===== src/rtl/audio_i2s_tx.sv =====
// Mono-duplicated I2S transmitter: syncs clk_a, queues samples in a small FIFO, serialises per frame.
// Define I2S_LEFT_JUSTIFIED_EN for left-justified framing (MSB on the lrclk edge) instead of Philips I2S.
module audio_i2s_tx #(
  parameter int HALF_DIV    = 59,
  parameter int SLOT_BITS   = 32,
  parameter int FIFO_DEPTH  = 4,
  parameter int SYNC_STAGES = 2
) (
  input  logic        clk_s,
  input  logic        reset_n,
  input  logic        clk_a,
  input  logic [15:0] demodulated,
  output logic        bclk,
  output logic        lrclk,
  output logic        sdata,
  output logic        overflow,
  output logic        underflow
);

  localparam int AW = $clog2(FIFO_DEPTH);
  localparam int BW = $clog2(2 * SLOT_BITS);
  localparam int DW = $clog2(HALF_DIV);
  localparam logic [DW-1:0] DIV_MAX = DW'(HALF_DIV - 1);
  localparam logic [DW-1:0] DIV_ONE = DW'(1);
  localparam logic [BW-1:0] B_MAX   = BW'(2 * SLOT_BITS - 1);
  localparam logic [BW-1:0] B_ONE   = BW'(1);
  localparam logic [BW-1:0] SLOT    = BW'(SLOT_BITS);
  localparam logic [AW:0]   PTR_ONE = (AW + 1)'(1);

  logic [SYNC_STAGES-1:0] sync_q, sync_d;
  logic                   edge_prev_q, edge_prev_d;
  logic [15:0]            mem_q [FIFO_DEPTH];
  logic [15:0]            mem_d [FIFO_DEPTH];
  logic [AW:0]            wptr_q, wptr_d, rptr_q, rptr_d;
  logic [DW-1:0]          div_q, div_d;
  logic [BW-1:0]          b_q, b_d;
  logic [15:0]            held_q, held_d;
  logic                   bclk_q, bclk_d, lrclk_q, lrclk_d, sdata_q, sdata_d;
  logic                   ovf_q, ovf_d, unf_q, unf_d;

  logic          push_req, falling, frame_start, pop, fifo_empty, fifo_full;
  logic [BW-1:0] k;

  assign push_req   = sync_q[SYNC_STAGES-1] & ~edge_prev_q;
  assign fifo_empty = (wptr_q == rptr_q);
  assign fifo_full  = (wptr_q[AW] != rptr_q[AW]) && (wptr_q[AW-1:0] == rptr_q[AW-1:0]);

  always_comb begin
    sync_d      = {sync_q[SYNC_STAGES-2:0], clk_a};
    edge_prev_d = sync_q[SYNC_STAGES-1];
    mem_d       = mem_q;
    wptr_d      = wptr_q;
    rptr_d      = rptr_q;
    div_d       = div_q;
    bclk_d      = bclk_q;
    b_d         = b_q;
    held_d      = held_q;
    lrclk_d     = lrclk_q;
    sdata_d     = sdata_q;
    ovf_d       = ovf_q;
    unf_d       = unf_q;
    falling     = 1'b0;
    frame_start = 1'b0;
    pop         = 1'b0;
    k           = '0;

    if (div_q == DIV_MAX) begin
      div_d   = '0;
      bclk_d  = ~bclk_q;
      falling = bclk_q;
    end else begin
      div_d = div_q + DIV_ONE;
    end

    if (falling) begin
      frame_start = (b_q == B_MAX);
      b_d         = frame_start ? '0 : b_q + B_ONE;
    end

    // Pop decision uses the pre-push FIFO state.
    if (frame_start) begin
      if (!fifo_empty) pop = 1'b1;
      else             unf_d = 1'b1;
    end
    if (pop) begin
      held_d = mem_q[rptr_q[AW-1:0]];
      rptr_d = rptr_q + PTR_ONE;
    end

    // A full FIFO being popped this cycle still has room for the incoming word.
    if (push_req) begin
      if (!fifo_full || pop) begin
        mem_d[wptr_q[AW-1:0]] = demodulated;
        wptr_d = wptr_q + PTR_ONE;
      end else begin
        ovf_d = 1'b1;
      end
    end

    if (falling) begin
      lrclk_d = (b_d >= SLOT);
      k       = lrclk_d ? (b_d - SLOT) : b_d;
`ifdef I2S_LEFT_JUSTIFIED_EN
      if (k <= BW'(15)) sdata_d = held_d[4'(BW'(15) - k)];
      else              sdata_d = 1'b0;
`else
      if (k >= BW'(1) && k <= BW'(16)) sdata_d = held_d[4'(BW'(16) - k)];
      else                             sdata_d = 1'b0;
`endif
    end
  end

  always_ff @(posedge clk_s or negedge reset_n) begin
    if (!reset_n) begin
      sync_q      <= '0;
      edge_prev_q <= 1'b0;
      mem_q       <= '{default: '0};
      wptr_q      <= '0;
      rptr_q      <= '0;
      div_q       <= '0;
      bclk_q      <= 1'b0;
      b_q         <= '0;
      held_q      <= '0;
      lrclk_q     <= 1'b0;
      sdata_q     <= 1'b0;
      ovf_q       <= 1'b0;
      unf_q       <= 1'b0;
    end else begin
      sync_q      <= sync_d;
      edge_prev_q <= edge_prev_d;
      mem_q       <= mem_d;
      wptr_q      <= wptr_d;
      rptr_q      <= rptr_d;
      div_q       <= div_d;
      bclk_q      <= bclk_d;
      b_q         <= b_d;
      held_q      <= held_d;
      lrclk_q     <= lrclk_d;
      sdata_q     <= sdata_d;
      ovf_q       <= ovf_d;
      unf_q       <= unf_d;
    end
  end

  assign bclk      = bclk_q;
  assign lrclk     = lrclk_q;
  assign sdata     = sdata_q;
  assign overflow  = ovf_q;
  assign underflow = unf_q;

endmodule


===== config.mk =====
export PLATFORM = ihp-sg13g2
export DESIGN_NAME = audio_i2s_tx
export DESIGN_NICKNAME = d
export VERILOG_FILES = /design/src/rtl/audio_i2s_tx.sv
export SDC_FILE = /design/constraint.sdc
export NUM_CORES = 1
export LEC_CHECK = 0
export BUFFER_PORTS_ARGS = -buffer_cell sg13g2_buf_2
export CAP_MARGIN = 0
export CORE_MARGIN = 25
export CORE_UTILIZATION = 40
export DETAILED_ROUTE_END_ITERATION = 8
export HOLD_SLACK_MARGIN = 0.05
export PLACE_DENSITY = 0.62
export SYNTH_ARGS = -nofsm -noshare
export SYNTH_HDL_FRONTEND = slang
export SYNTH_SLANG_ARGS = --single-unit
export TNS_END_PERCENT = 10

===== constraint.sdc =====
create_clock -name clk_s -period 1.9 [get_ports clk_s]
set_input_delay 0.285 -clock clk_s [delete_from_list [all_inputs] [get_ports clk_s]]
set_output_delay 0.285 -clock clk_s [all_outputs]
set_load 0.1 [all_outputs]

==> metrics.txt, run 1 <==
# TYPE chip_impl_metric gauge
chip_impl_metric{name="seq_area_frac_synth",unit="%"} 59.4
chip_impl_metric{name="placementRows",unit=""} 38
chip_impl_metric{name="final.fill_count",unit=""} 1140
chip_impl_metric{name="grt.total_usage",unit="%"} 4.74
chip_impl_metric{name="grt_first_pass_wirelength",unit="mm"} 21.2
chip_impl_metric{name="relSlewSlack",unit="%"} 86.6
chip_impl_info{name="crit_path_cell_trace",value="nand2b_1 -> or3_1 -> nor3_2 -> nor4_1 -> nor2b_2 -> nor2b_1 -> nor2b_1 -> buf_1 -> buf_8 -> mux2_1"} 1
chip_impl_metric{name="total_leakage_power",unit="nW"} 783
chip_impl_metric{name="detailed_place.area",unit="mm²"} 0.00908
chip_impl_metric{name="timing.final.setup_violations",unit=""} 0
chip_impl_metric{name="final_max_slew_viol_count",unit=""} 0
chip_impl_info{name="critPathKind",value="register to register"} 1
chip_impl_metric{name="finalSetupTns",unit="ns"} 0
chip_impl_metric{name="max_cap_violations",unit=""} 0
chip_impl_metric{name="vias",unit=""} 2787
chip_impl_metric{name="timing_worst_slew_pin_value",unit="ns"} 0.336
chip_impl_metric{name="tritoncts.num_buffers",unit=""} 17
chip_impl_metric{name="power_per_cell_area",unit="mW/mm²"} 711
chip_impl_metric{name="post-route-util",unit="%"} 46.6
chip_impl_metric{name="drive_gt1_share",unit="%"} 12.9
chip_impl_metric{name="antenna_left",unit=""} 0
chip_impl_metric{name="coreArea",unit="mm²"} 0.0212
chip_impl_metric{name="gp_routability_congestion",unit=""} 0.469
chip_impl_metric{name="detailedPlacementHpwl",unit="mm"} 9.71
chip_impl_info{name="critical-path-top-cell-by-count",value="nor2b_1"} 1
chip_impl_info{name="violations",value="max-fanout violations"} 1
chip_impl_metric{name="cts-hold-fix-buffers",unit=""} 0
chip_impl_metric{name="maxClockFrequency",unit="GHz"} 0.575
chip_impl_info{name="synth_top_flop_cell",value="dfrbpq_1"} 1
chip_impl_metric{name="finish.net_count",unit=""} 427
chip_impl_metric{name="number_of_search_and_repair_iterations_in_the_first_detailed_routing_pass",unit=""} 4
chip_impl_info{name="worstReg2RegEnd",value="mem_q[60]"} 1
chip_impl_metric{name="finalHoldViolations",unit=""} 0
chip_impl_info{name="worst_r2r_startpoint",value="div_q[4]"} 1
chip_impl_metric{name="clk_latency_worst_skew_pair",unit="ns"} 0.29
chip_impl_metric{name="port_buffers",unit=""} 23
chip_impl_metric{name="grt_max_degree",unit=""} 17
chip_impl_metric{name="post_synthesis_area_per_instance",unit="µm²"} 25.6
chip_impl_metric{name="yosys.cell_types.count",unit=""} 32
chip_impl_metric{name="avgViaCountPerCell",unit=""} 6.76
chip_impl_info{name="run_status",value="complete, but fails checks"} 1
chip_impl_info{name="rsz0062_at_grt",value="no"} 1
chip_impl_metric{name="die_area",unit="mm²"} 0.0392
chip_impl_metric{name="antenna_violations_before_repair",unit=""} 0
chip_impl_metric{name="r2r_slack",unit="ns"} 0.16
chip_impl_metric{name="clkSlewWorstSetupHoldPaths",unit="ns"} 0.03
chip_impl_metric{name="syn_to_final_growth",unit="%"} 12.8
chip_impl_metric{name="antenna-diode-count",unit=""} 0
chip_impl_metric{name="h_tree_levels",unit=""} 4
chip_impl_metric{name="route.final.wire_length",unit="mm"} 13.1
chip_impl_metric{name="critical_path_peak_fanout",unit=""} 8
chip_impl_metric{name="drt-initial-drc-count",unit=""} 102
chip_impl_metric{name="netlist_area_pre_place",unit="mm²"} 0.00875
chip_impl_metric{name="yosys_warnings",unit=""} 1
chip_impl_info{name="cp-start-kind",value="register"} 1
chip_impl_metric{name="worst-endpoint-arrival",unit="ns"} 1.92
chip_impl_metric{name="ios",unit=""} 24
chip_impl_metric{name="postSynthCellCount",unit=""} 341
chip_impl_metric{name="number_of_non_filler_instances_in_the_completed_layout",unit=""} 412
chip_impl_metric{name="area.sequential",unit="mm²"} 0.00519
chip_impl_metric{name="multi_input_comb_area",unit="mm²"} 0.00326
chip_impl_metric{name="cts_num_sinks",unit=""} 106
chip_impl_metric{name="ys_seq_elements",unit=""} 106
chip_impl_metric{name="initial_utilization",unit="%"} 41.3
chip_impl_info{name="hold_path_class",value="input pin to register"} 1
chip_impl_metric{name="vias_in_the_first_global_route",unit=""} 3189
chip_impl_metric{name="peakVddDrop",unit="mV"} 6.61
chip_impl_metric{name="placed_cells_incl_taps",unit=""} 389
chip_impl_metric{name="number_of_max_fanout_violations_in_the_final_report",unit=""} 1
chip_impl_metric{name="fin_crit",unit="ns"} 1.74
chip_impl_metric{name="wl_per_cell",unit="µm"} 31.9
chip_impl_info{name="timing.hold.worst.start",value="clk_a"} 1
chip_impl_info{name="element_type_at_the_critical_path_end",value="register"} 1
chip_impl_info{name="min_to",value="sync_q[0]"} 1
chip_impl_metric{name="hold_path_depth",unit=""} 1
chip_impl_info{name="cts_tree",value="built"} 1
chip_impl_info{name="cell_at_the_root_of_the_clock_tree",value="buf_8"} 1
chip_impl_metric{name="timing.clock.skew",unit="ns"} 0.00483
chip_impl_metric{name="finalInstanceArea",unit="mm²"} 0.00986
chip_impl_metric{name="power.total",unit="mW"} 7.02
chip_impl_metric{name="crit_required",unit="ns"} 2.08
chip_impl_metric{name="reg2regPathDepth",unit=""} 10
chip_impl_metric{name="synth_nets",unit=""} 360
chip_impl_metric{name="tap_cell_count",unit=""} 0
chip_impl_metric{name="dieWidth",unit="µm"} 198
chip_impl_info{name="crit_path_top_delay_cell",value="or3_1"} 1
chip_impl_metric{name="cp_slowest_stage_delay",unit="ns"} 0.25
chip_impl_metric{name="floorplan.die.height",unit="µm"} 198
chip_impl_metric{name="final_min_period_over_clock_period",unit="%"} 91.6
chip_impl_metric{name="ctsLongestPathBuffers",unit=""} 2
chip_impl_metric{name="drt_drc_violations_left",unit=""} 0
chip_impl_metric{name="grt_overflow",unit=""} 0
-- cells in the mapped netlist, types with 3 or more instances --
cell	instances	area [µm²]
nor2_1	13	94.3
dfrbpq_1	106	5190
nand2_1	10	72.6
xor2_1	8	116
a22oi_1	6	65.1
xnor2_1	12	174
nor3_1	5	45.4
a21oi_1	5	45.4
buf_1	4	29.0
buf_8	3	70.8
nand3_1	8	72.6
mux4_1	16	610
o21ai_1	11	99.8
inv_1	5	27.2
nand2b_1	5	45.4
a21o_1	6	76.2
mux2_1	82	1490
and2_1	3	27.2
nor2b_1	4	36.3
buf_2	9	81.6
buf_4	6	87.1
-- layout by cell type, fill, tap and decap left out, drive strengths merged --
| master | netlist | routed |
|---|---|---|
| mux4 | 16 | 16 |
| nor2 | 13 | 13 |
| nand2b | 5 | 5 |
| a22oi | 6 | 6 |
| mux2 | 83 | 83 |
| and2 | 3 | 3 |
| a21o | 6 | 6 |
| and4 | 1 | 1 |
| nor4 | 1 | 1 |
| xor2 | 8 | 8 |
| xnor2 | 12 | 12 |
| or3 | 2 | 2 |
| nor3 | 6 | 6 |
| nand2 | 10 | 10 |
| nand4 | 2 | 2 |
| nor2b | 5 | 5 |
| buf | 22 | 87 |
| a221oi | 1 | 1 |
| nand3b | 1 | 1 |
| and3 | 2 | 2 |
| o21ai | 11 | 11 |
| inv | 5 | 11 |
| nand3 | 8 | 8 |
| dfrbpq | 106 | 106 |
| or4 | 1 | 1 |
| a21oi | 5 | 5 |
-- routing by layer --
metal	vias to the layer above	global-route usage [%]	share of wire, %	wire length, µm
Metal4	0	0	0.80	105
Metal3	27	8.14	47	6210
Metal2	1297	11.1	52	6820
Metal1	1463	-	-	-
Metal5	-	0	0	0
-- sequential cells by signal (all words and copies together), names as in the netlist, 2 cells and up --
register / cells
mem_q: 64
div_q: 6
rptr_q: 3
sync_q: 2
held_q: 16
b_q: 6
wptr_q: 3
-- stage by stage --
step | setup slack, ns | hold WS, ns
after floorplan | 0.00777 | 0.184
after global placement | 0.0642 | 0.185
after detailed placement | 0.0199 | 0.186
after CTS | 0.0104 | 0.0608
after global routing | 0.0139 | 0.0615
final | 0.160 | 0.0796
-- kinds of logic after synthesis --
family	count (synthesis)	share of synthesized area [%]
buffers and inverters	27	3.38
and+or+nand+nor	60	6.27
DFF	106	59.4
muxes	99	24.2
AOI/OAI and AO/OA	29	3.44
xor gates and xnor gates	20	3.32
-- critical path: cells and delay by family, from the launching register on --
kind / cells / cell delay, ns
flops: 1 / 0.22
mux: 1 / 0.16
buf+inv: 2 / 0.27
simple gates: 7 / 0.97
-- area by class of cell --
| type | count | share of cell area, % |
|---|---|---|
| multi-input cells | 208 | 33.1 |
| clock inverters | 6 | 0.331 |
| inverters | 5 | 0.276 |
| clock buffers | 17 | 7.60 |
| flip-flops and latches | 106 | 52.6 |
| repair buffers | 70 | 6.09 |
-- worst max path at each step --
stage / startpoint / endpoint / slack [ns] / cells after the start
2_1_floorplan: bclk / sdata / 0.008 / 11
3_3_place_gp: bclk / mem_q[39] / 0.06 / 9
3_5_place_dp: div_q[1] / mem_q[39] / 0.02 / 9
4_1_cts: div_q[4] / mem_q[39] / 0.01 / 9
5_1_grt: div_q[1] / mem_q[60] / 0.01 / 10
6_report: div_q[4] / mem_q[60] / 0.16 / 10
-- repair_timing --
action                                 in CTS  in global routing
endpoints found under the hold margin       0                  0
setup buffers                               0                  0
resized for setup                           0                  2
setup endpoints to repair                   0                 16
-- power by group --
part,internal (mW),switching (mW),total (mW)
registers,3.99,0.258,4.25
logic,0.583,0.288,0.871
clock network,1.27,0.631,1.90
Note: power is estimated with default switching activity, not from simulation.
==> inputs of run 2 (changes only) <==
- CORE_UTILIZATION: 40 -> 60
- PLACE_DENSITY: 0.62 -> 0.86
==> run 2 against run 1 <==
Net effect:
- the run still ends with max-fanout violations unresolved
- core utilization grew 21 points
- maximum frequency shrank 4.4%
- worst hold slack gained 0.079 ns
- clock power shrank 39%
- total power shrank 10%
==> metrics.txt, run 2 (synthesis gave the netlist of run 1 again) <==
# TYPE chip_impl_metric gauge
chip_impl_metric{name="coreArea",unit="mm²"} 0.0141
chip_impl_metric{name="routed-wl-metal3",unit="mm"} 5.95
chip_impl_metric{name="drive_gt1_share",unit="%"} 12.1
chip_impl_metric{name="drt-initial-drc-count",unit=""} 214
chip_impl_metric{name="h_tree_levels",unit=""} 4
chip_impl_metric{name="timing.final.setup_violations",unit=""} 0
chip_impl_info{name="run_status",value="complete, but fails checks"} 1
chip_impl_metric{name="floorplan.die.height",unit="µm"} 171
chip_impl_metric{name="routedLengthmetal2",unit="mm"} 7.08
chip_impl_metric{name="grt_overflow",unit=""} 0
chip_impl_info{name="violations",value="max-fanout violations"} 1
chip_impl_info{name="mostFrequentLayoutCell",value="dfrbpq_1"} 1
chip_impl_metric{name="avgViaCountPerCell",unit=""} 7.03
chip_impl_metric{name="syn_to_final_growth",unit="%"} 8.51
chip_impl_metric{name="antenna_left",unit=""} 0
chip_impl_info{name="worst_r2r_startpoint",value="b_q[2]"} 1
chip_impl_metric{name="gp_routability_congestion",unit=""} 0.472
chip_impl_info{name="layout_top_registers",value="mem_q: 64 flops, held_q: 16 flops"} 1
chip_impl_metric{name="timing_worst_slew_pin_value",unit="ns"} 0.450
chip_impl_metric{name="timing.clock.skew",unit="ns"} 0.00522
chip_impl_metric{name="detailedPlacementHpwl",unit="mm"} 9.78
chip_impl_metric{name="ios",unit=""} 24
chip_impl_metric{name="number_of_max_fanout_violations_in_the_final_report",unit=""} 1
chip_impl_info{name="timing.critical_path.from",value="b_q[2]"} 1
chip_impl_metric{name="grt_first_pass_wirelength",unit="mm"} 21.3
chip_impl_metric{name="place_worst_setup_slack",unit="ns"} 0.0867
chip_impl_metric{name="antenna-diode-count",unit=""} 0
chip_impl_info{name="mostFrequentLayoutCells",value="106 x dfrbpq_1, 82 x mux2_1, 40 x buf_1, 28 x buf_2, 17 x buf_8"} 1
chip_impl_metric{name="tap_cell_count",unit=""} 0
chip_impl_metric{name="critical_path_peak_fanout",unit=""} 7
chip_impl_metric{name="post-route-util",unit="%"} 67.5
chip_impl_info{name="critPathKind",value="register to register"} 1
chip_impl_metric{name="total_leakage_power",unit="nW"} 356
chip_impl_metric{name="fin_crit",unit="ns"} 1.82
chip_impl_metric{name="tritoncts.num_buffers",unit=""} 17
chip_impl_metric{name="max_cap_violations",unit=""} 0
chip_impl_info{name="cp-start-kind",value="register"} 1
chip_impl_metric{name="maxClockFrequency",unit="GHz"} 0.549
chip_impl_info{name="cts_tree",value="built"} 1
chip_impl_metric{name="port_buffers",unit=""} 23
chip_impl_metric{name="final.fill_count",unit=""} 596
chip_impl_metric{name="route.final.wire_length",unit="mm"} 13.3
chip_impl_info{name="element_type_at_the_critical_path_end",value="register"} 1
chip_impl_metric{name="detailroute.wirelength.metal4",unit="µm"} 250
chip_impl_metric{name="ctsLongestPathBuffers",unit=""} 2
chip_impl_metric{name="grt.total_usage",unit="%"} 6.48
chip_impl_info{name="timing.hold.worst.start",value="demodulated[15]"} 1
chip_impl_metric{name="wl_per_cell",unit="µm"} 32.2
chip_impl_info{name="cell_at_the_root_of_the_clock_tree",value="buf_4"} 1
chip_impl_metric{name="finalHoldViolations",unit=""} 0
chip_impl_metric{name="largest_register_ff_count",unit=""} 64
chip_impl_metric{name="multi_input_comb_area",unit="mm²"} 0.00326
chip_impl_metric{name="placementRows",unit=""} 31
chip_impl_metric{name="peakVddDrop",unit="mV"} 5.73
chip_impl_metric{name="die_area",unit="mm²"} 0.0291
chip_impl_info{name="registers.top_by_ff_count",value="mem_q"} 1
chip_impl_info{name="rsz0062_at_grt",value="yes"} 1
chip_impl_metric{name="dieWidth",unit="µm"} 171
chip_impl_metric{name="cts_num_sinks",unit=""} 106
chip_impl_metric{name="number_of_setup_buffers_added_after_cts",unit=""} 0
chip_impl_metric{name="vias_in_the_first_global_route",unit=""} 3228
chip_impl_metric{name="initial_utilization",unit="%"} 62.2
chip_impl_metric{name="drt_drc_violations_left",unit=""} 0
chip_impl_metric{name="power_per_cell_area",unit="mW/mm²"} 662
chip_impl_metric{name="vias",unit=""} 2897
chip_impl_metric{name="antenna_violations_before_repair",unit=""} 0
chip_impl_metric{name="area.sequential",unit="mm²"} 0.00519
chip_impl_metric{name="relSlewSlack",unit="%"} 82.1
chip_impl_metric{name="postLayoutSetupSlackWorst",unit="ns"} 0.0799
chip_impl_metric{name="final_max_slew_viol_count",unit=""} 0
chip_impl_metric{name="number_of_search_and_repair_iterations_in_the_first_detailed_routing_pass",unit=""} 4
chip_impl_metric{name="clk_latency_worst_skew_pair",unit="ns"} 0.34
chip_impl_metric{name="grt_max_degree",unit=""} 17
chip_impl_info{name="hold_path_class",value="input pin to register"} 1
chip_impl_metric{name="worst-endpoint-arrival",unit="ns"} 2.03
chip_impl_metric{name="crit_required",unit="ns"} 2.11
chip_impl_metric{name="clkSlewWorstSetupHoldPaths",unit="ns"} 0.04
chip_impl_metric{name="final_min_period_over_clock_period",unit="%"} 95.8
chip_impl_metric{name="finish.net_count",unit=""} 427
run 2: changes by cell type in the layout (fill, tap and decap cells not counted), sizes merged:
cell / before / now
buf: 87 / 86
dlygate4sd3: 0 / 1
run 2: metrics by stage:
step                      area (µm²)  setup TNS [ns]  total power, mW  hold slack [ns]  cells
final                           9490               0             6.28            0.159    412
after global routing            9490         -0.0193             6.52            0.126    412
after CTS                       9480               0             6.31            0.147    412
after detailed placement        9040               0             5.16            0.189    388
after global placement          9040               0             5.10            0.187    388
after floorplan                 8750               0             4.88            0.184    341
run 2: final cells by class:
type / instances / share of cell area, %
clock inverter: 6 / 0.344
inverter: 5 / 0.287
clock buffer: 17 / 4.13
multi-input combinational: 208 / 34.4
timing repair buffer: 70 / 6.16
sequential: 106 / 54.7
run 2: routing by layer:
metal	share of wire [%]	GRT usage [%]	vias to the layer above
Metal5	0	0	-
Metal4	1.9	0.0935	0
Metal3	45	10.4	56
Metal2	53	16.0	1374
Metal1	-	-	1467
run 2: worst paths after layout:
| path | endpoint | slack, ns | cells past startpoint |
|---|---|---|---|
| min | mem_q[15] | 0.16 | 2 |
| max | sdata | 0.08 | 10 |
| min in group asynchronous | mem_q[31] | 0.19 | 1 |
| max in group asynchronous | held_q[8] | 1.11 | 4 |
| min reg2reg | sync_q[1] | 0.20 | 0 |
| max reg2reg | sdata | 0.08 | 10 |
run 2: timing repair:
item,CTS,global route
endpoints found under the setup margin,0,17
hold endpoints to repair,1,0
hold buffers,1,0
resized for setup,0,2
run 2: critical path, cell delays in order, from the launching register on:
cell	delay, ns
dfrbpq_1	0.25
and4_1	0.21
nand2_1	0.11
or4_1	0.31
buf_1	0.20
mux2_1	0.19
o21ai_1	0.06
a22oi_1	0.09
a21o_1	0.09
nand4_1	0.12
o21ai_1	0.07
run 2: power by group:
part	total [mW]	switching (mW)	internal, mW
Combinational	0.882	0.303	0.579
Sequential	4.25	0.264	3.98
Clock	1.16	0.510	0.645
Total	6.28	1.08	5.21
==> inputs of run 3 (changes only) <==
- RECOVER_POWER: unset -> 50
==> run 3 against run 2 <==
Net effect:
- the flow still finishes with violations (max-fanout violations)
- wire length down 0.19%
- sequential cell count did not move
- via count grew 0.28%
- clock-buffer cell count stayed put
- worst hold slack gained 0.00059 ns
- core utilization is essentially flat
- total power barely moved
- register-to-register slack about the same
- sequential share of layout area about the same
- cell count stayed put
- largest power group unchanged
==> metrics.txt, run 3 (synthesis gave the netlist of run 1 again) <==
# TYPE chip_impl_metric gauge
chip_impl_metric{name="fin_crit",unit="ns"} 1.82
chip_impl_info{name="layout_top_registers",value="mem_q: 64 flops, held_q: 16 flops"} 1
chip_impl_metric{name="finalSetupTns",unit="ns"} 0
chip_impl_metric{name="finalHoldViolations",unit=""} 0
chip_impl_metric{name="h_tree_levels",unit=""} 4
chip_impl_info{name="run_status",value="complete, but fails checks"} 1
chip_impl_metric{name="max_cap_violations",unit=""} 0
chip_impl_metric{name="number_of_setup_buffers_added_after_cts",unit=""} 0
chip_impl_metric{name="path_buf_inv",unit=""} 1
chip_impl_metric{name="route.final.wire_length",unit="mm"} 13.3
chip_impl_metric{name="coreArea",unit="mm²"} 0.0141
chip_impl_metric{name="final_max_slew_viol_count",unit=""} 0
chip_impl_metric{name="gp_routability_congestion",unit=""} 0.472
chip_impl_metric{name="largest_register_ff_count",unit=""} 64
chip_impl_metric{name="finalInstanceArea",unit="mm²"} 0.00949
chip_impl_metric{name="drive_gt1_share",unit="%"} 11.9
chip_impl_metric{name="detailedPlacementHpwl",unit="mm"} 9.78
chip_impl_metric{name="critical_path_peak_fanout",unit=""} 7
chip_impl_metric{name="vias",unit=""} 2905
chip_impl_info{name="crit_path_cell_trace",value="and4_1 -> nand2_1 -> or4_1 -> buf_1 -> mux2_1 -> o21ai_1 -> a22oi_1 -> a21o_1 -> nand4_1 -> o21ai_1"} 1
chip_impl_metric{name="cp_slowest_stage_delay",unit="ns"} 0.31
chip_impl_info{name="critPathTopFamily",value="simple AND/OR/NAND/NOR gates"} 1
chip_impl_metric{name="wl_per_cell",unit="µm"} 32.2
chip_impl_metric{name="antenna_left",unit=""} 0
chip_impl_metric{name="die_area",unit="mm²"} 0.0291
chip_impl_metric{name="fin_hold_ws",unit="ns"} 0.159
chip_impl_metric{name="final_min_period_over_clock_period",unit="%"} 95.8
chip_impl_metric{name="antenna_violations_before_repair",unit=""} 0
chip_impl_metric{name="finish.net_count",unit=""} 427
chip_impl_metric{name="number_of_max_fanout_violations_in_the_final_report",unit=""} 1
chip_impl_metric{name="syn_to_final_growth",unit="%"} 8.49
chip_impl_info{name="registers.top_by_ff_count",value="mem_q"} 1
chip_impl_metric{name="final.fill_count",unit=""} 597
chip_impl_metric{name="grt_max_degree",unit=""} 17
chip_impl_metric{name="tap_cell_count",unit=""} 0
chip_impl_info{name="critPathKind",value="register to register"} 1
chip_impl_metric{name="peakVddDrop",unit="mV"} 5.73
chip_impl_info{name="cell_at_the_root_of_the_clock_tree",value="buf_4"} 1
chip_impl_metric{name="drt_drc_violations_left",unit=""} 0
chip_impl_metric{name="total_leakage_power",unit="nW"} 356
chip_impl_metric{name="reg2regPathDepth",unit=""} 10
chip_impl_metric{name="placementRows",unit=""} 31
chip_impl_metric{name="initial_utilization",unit="%"} 62.2
chip_impl_info{name="hold_path_class",value="input pin to register"} 1
chip_impl_info{name="crit_path_top_delay_cell",value="or4_1"} 1
chip_impl_metric{name="multi_input_comb_area",unit="mm²"} 0.00326
chip_impl_metric{name="antenna-diode-count",unit=""} 0
chip_impl_info{name="cp-start-kind",value="register"} 1
chip_impl_metric{name="post-route-util",unit="%"} 67.5
chip_impl_metric{name="tritoncts.num_buffers",unit=""} 17
chip_impl_info{name="worstReg2RegEnd",value="sdata"} 1
chip_impl_metric{name="r2r_slack",unit="ns"} 0.08
chip_impl_info{name="mostFrequentLayoutCell",value="dfrbpq_1"} 1
chip_impl_metric{name="vias_in_the_first_global_route",unit=""} 3228
chip_impl_metric{name="worst-path-stages",unit=""} 10
chip_impl_info{name="mostFrequentLayoutCells",value="106 x dfrbpq_1, 82 x mux2_1, 41 x buf_1, 27 x buf_2, 17 x buf_8"} 1
chip_impl_metric{name="timing.clock.skew",unit="ns"} 0.00512
chip_impl_info{name="rsz0062_at_grt",value="yes"} 1
chip_impl_metric{name="dieWidth",unit="µm"} 171
chip_impl_metric{name="timing.final.setup_violations",unit=""} 0
chip_impl_metric{name="relSlewSlack",unit="%"} 82.1
chip_impl_metric{name="avgViaCountPerCell",unit=""} 7.05
chip_impl_metric{name="timing_worst_slew_pin_value",unit="ns"} 0.449
chip_impl_metric{name="power_per_cell_area",unit="mW/mm²"} 662
chip_impl_info{name="critical-path-top-cell-by-count",value="o21ai_1"} 1
chip_impl_metric{name="ctsLongestPathBuffers",unit=""} 2
chip_impl_metric{name="grt_overflow",unit=""} 0
chip_impl_metric{name="detailed_place.area",unit="mm²"} 0.00904
chip_impl_metric{name="area.sequential",unit="mm²"} 0.00519
chip_impl_metric{name="port_buffers",unit=""} 23
chip_impl_metric{name="drt-initial-drc-count",unit=""} 215
chip_impl_metric{name="worst-endpoint-arrival",unit="ns"} 2.03
chip_impl_metric{name="grt.total_usage",unit="%"} 6.48
chip_impl_metric{name="floorplan.die.height",unit="µm"} 171
chip_impl_metric{name="cts_num_sinks",unit=""} 106
chip_impl_metric{name="crit_required",unit="ns"} 2.11
chip_impl_info{name="element_type_at_the_critical_path_end",value="register"} 1
chip_impl_metric{name="maxClockFrequency",unit="GHz"} 0.549
chip_impl_metric{name="grt_first_pass_wirelength",unit="mm"} 21.3
chip_impl_info{name="cts_tree",value="built"} 1
chip_impl_metric{name="clkSlewWorstSetupHoldPaths",unit="ns"} 0.04
chip_impl_metric{name="number_of_search_and_repair_iterations_in_the_first_detailed_routing_pass",unit=""} 4
chip_impl_metric{name="ios",unit=""} 24
chip_impl_info{name="timing.critical_path.from",value="b_q[2]"} 1
chip_impl_info{name="crit_path_end",value="sdata"} 1
chip_impl_metric{name="clk_latency_worst_skew_pair",unit="ns"} 0.34
chip_impl_info{name="worst_r2r_startpoint",value="b_q[2]"} 1
chip_impl_info{name="violations",value="max-fanout violations"} 1
[run 3: repair_timing]
action                                  CTS  global route
hold buffers                              1             0
hold endpoints to repair                  1             0
endpoints found under the setup margin    0            17
resized for setup                         0             2
[run 3: worst min-delay path by stage]
stage / start / end / slack (ns) / cells after the start
finish: demodulated[15] / mem_q[15] / 0.16 / 2
detailed placement: sync_q[0] / sync_q[1] / 0.19 / 0
global placement: sync_q[0] / sync_q[1] / 0.19 / 0
floorplan: sync_q[0] / sync_q[1] / 0.18 / 0
CTS: demodulated[8] / mem_q[40] / 0.15 / 2
global route: demodulated[15] / mem_q[15] / 0.13 / 2
[run 3: cell type report]
cell class,instances,share of cell area [%]
flip-flops and latches,106,54.7
multi-input cells,208,34.4
repair buffers,70,6.14
clock buffers,17,4.13
clock inverters,6,0.344
inverters,5,0.287
[run 3: routing by layer]
layer	vias to the layer above	routed length (µm)	track usage [%]
Metal1	1467	-	-
Metal2	1387	7040	16.0
Metal3	51	5990	10.4
Metal4	0	232	0.0935
Metal5	-	0	0
[run 3: through the flow]
step,total power [mW],instances,worst slack [ns]
after floorplan,4.88,341,0.00777
after global placement,5.10,388,0.131
after detailed placement,5.16,388,0.0867
after CTS,6.31,412,0.0443
after global routing,6.52,412,-0.0193
final,6.28,412,0.0791
[run 3: where the power goes]
part | internal [mW] | total, mW | switching (mW)
clock network | 0.645 | 1.16 | 0.510
logic | 0.579 | 0.882 | 0.303
registers | 3.98 | 4.25 | 0.264
total | 5.21 | 6.28 | 1.08
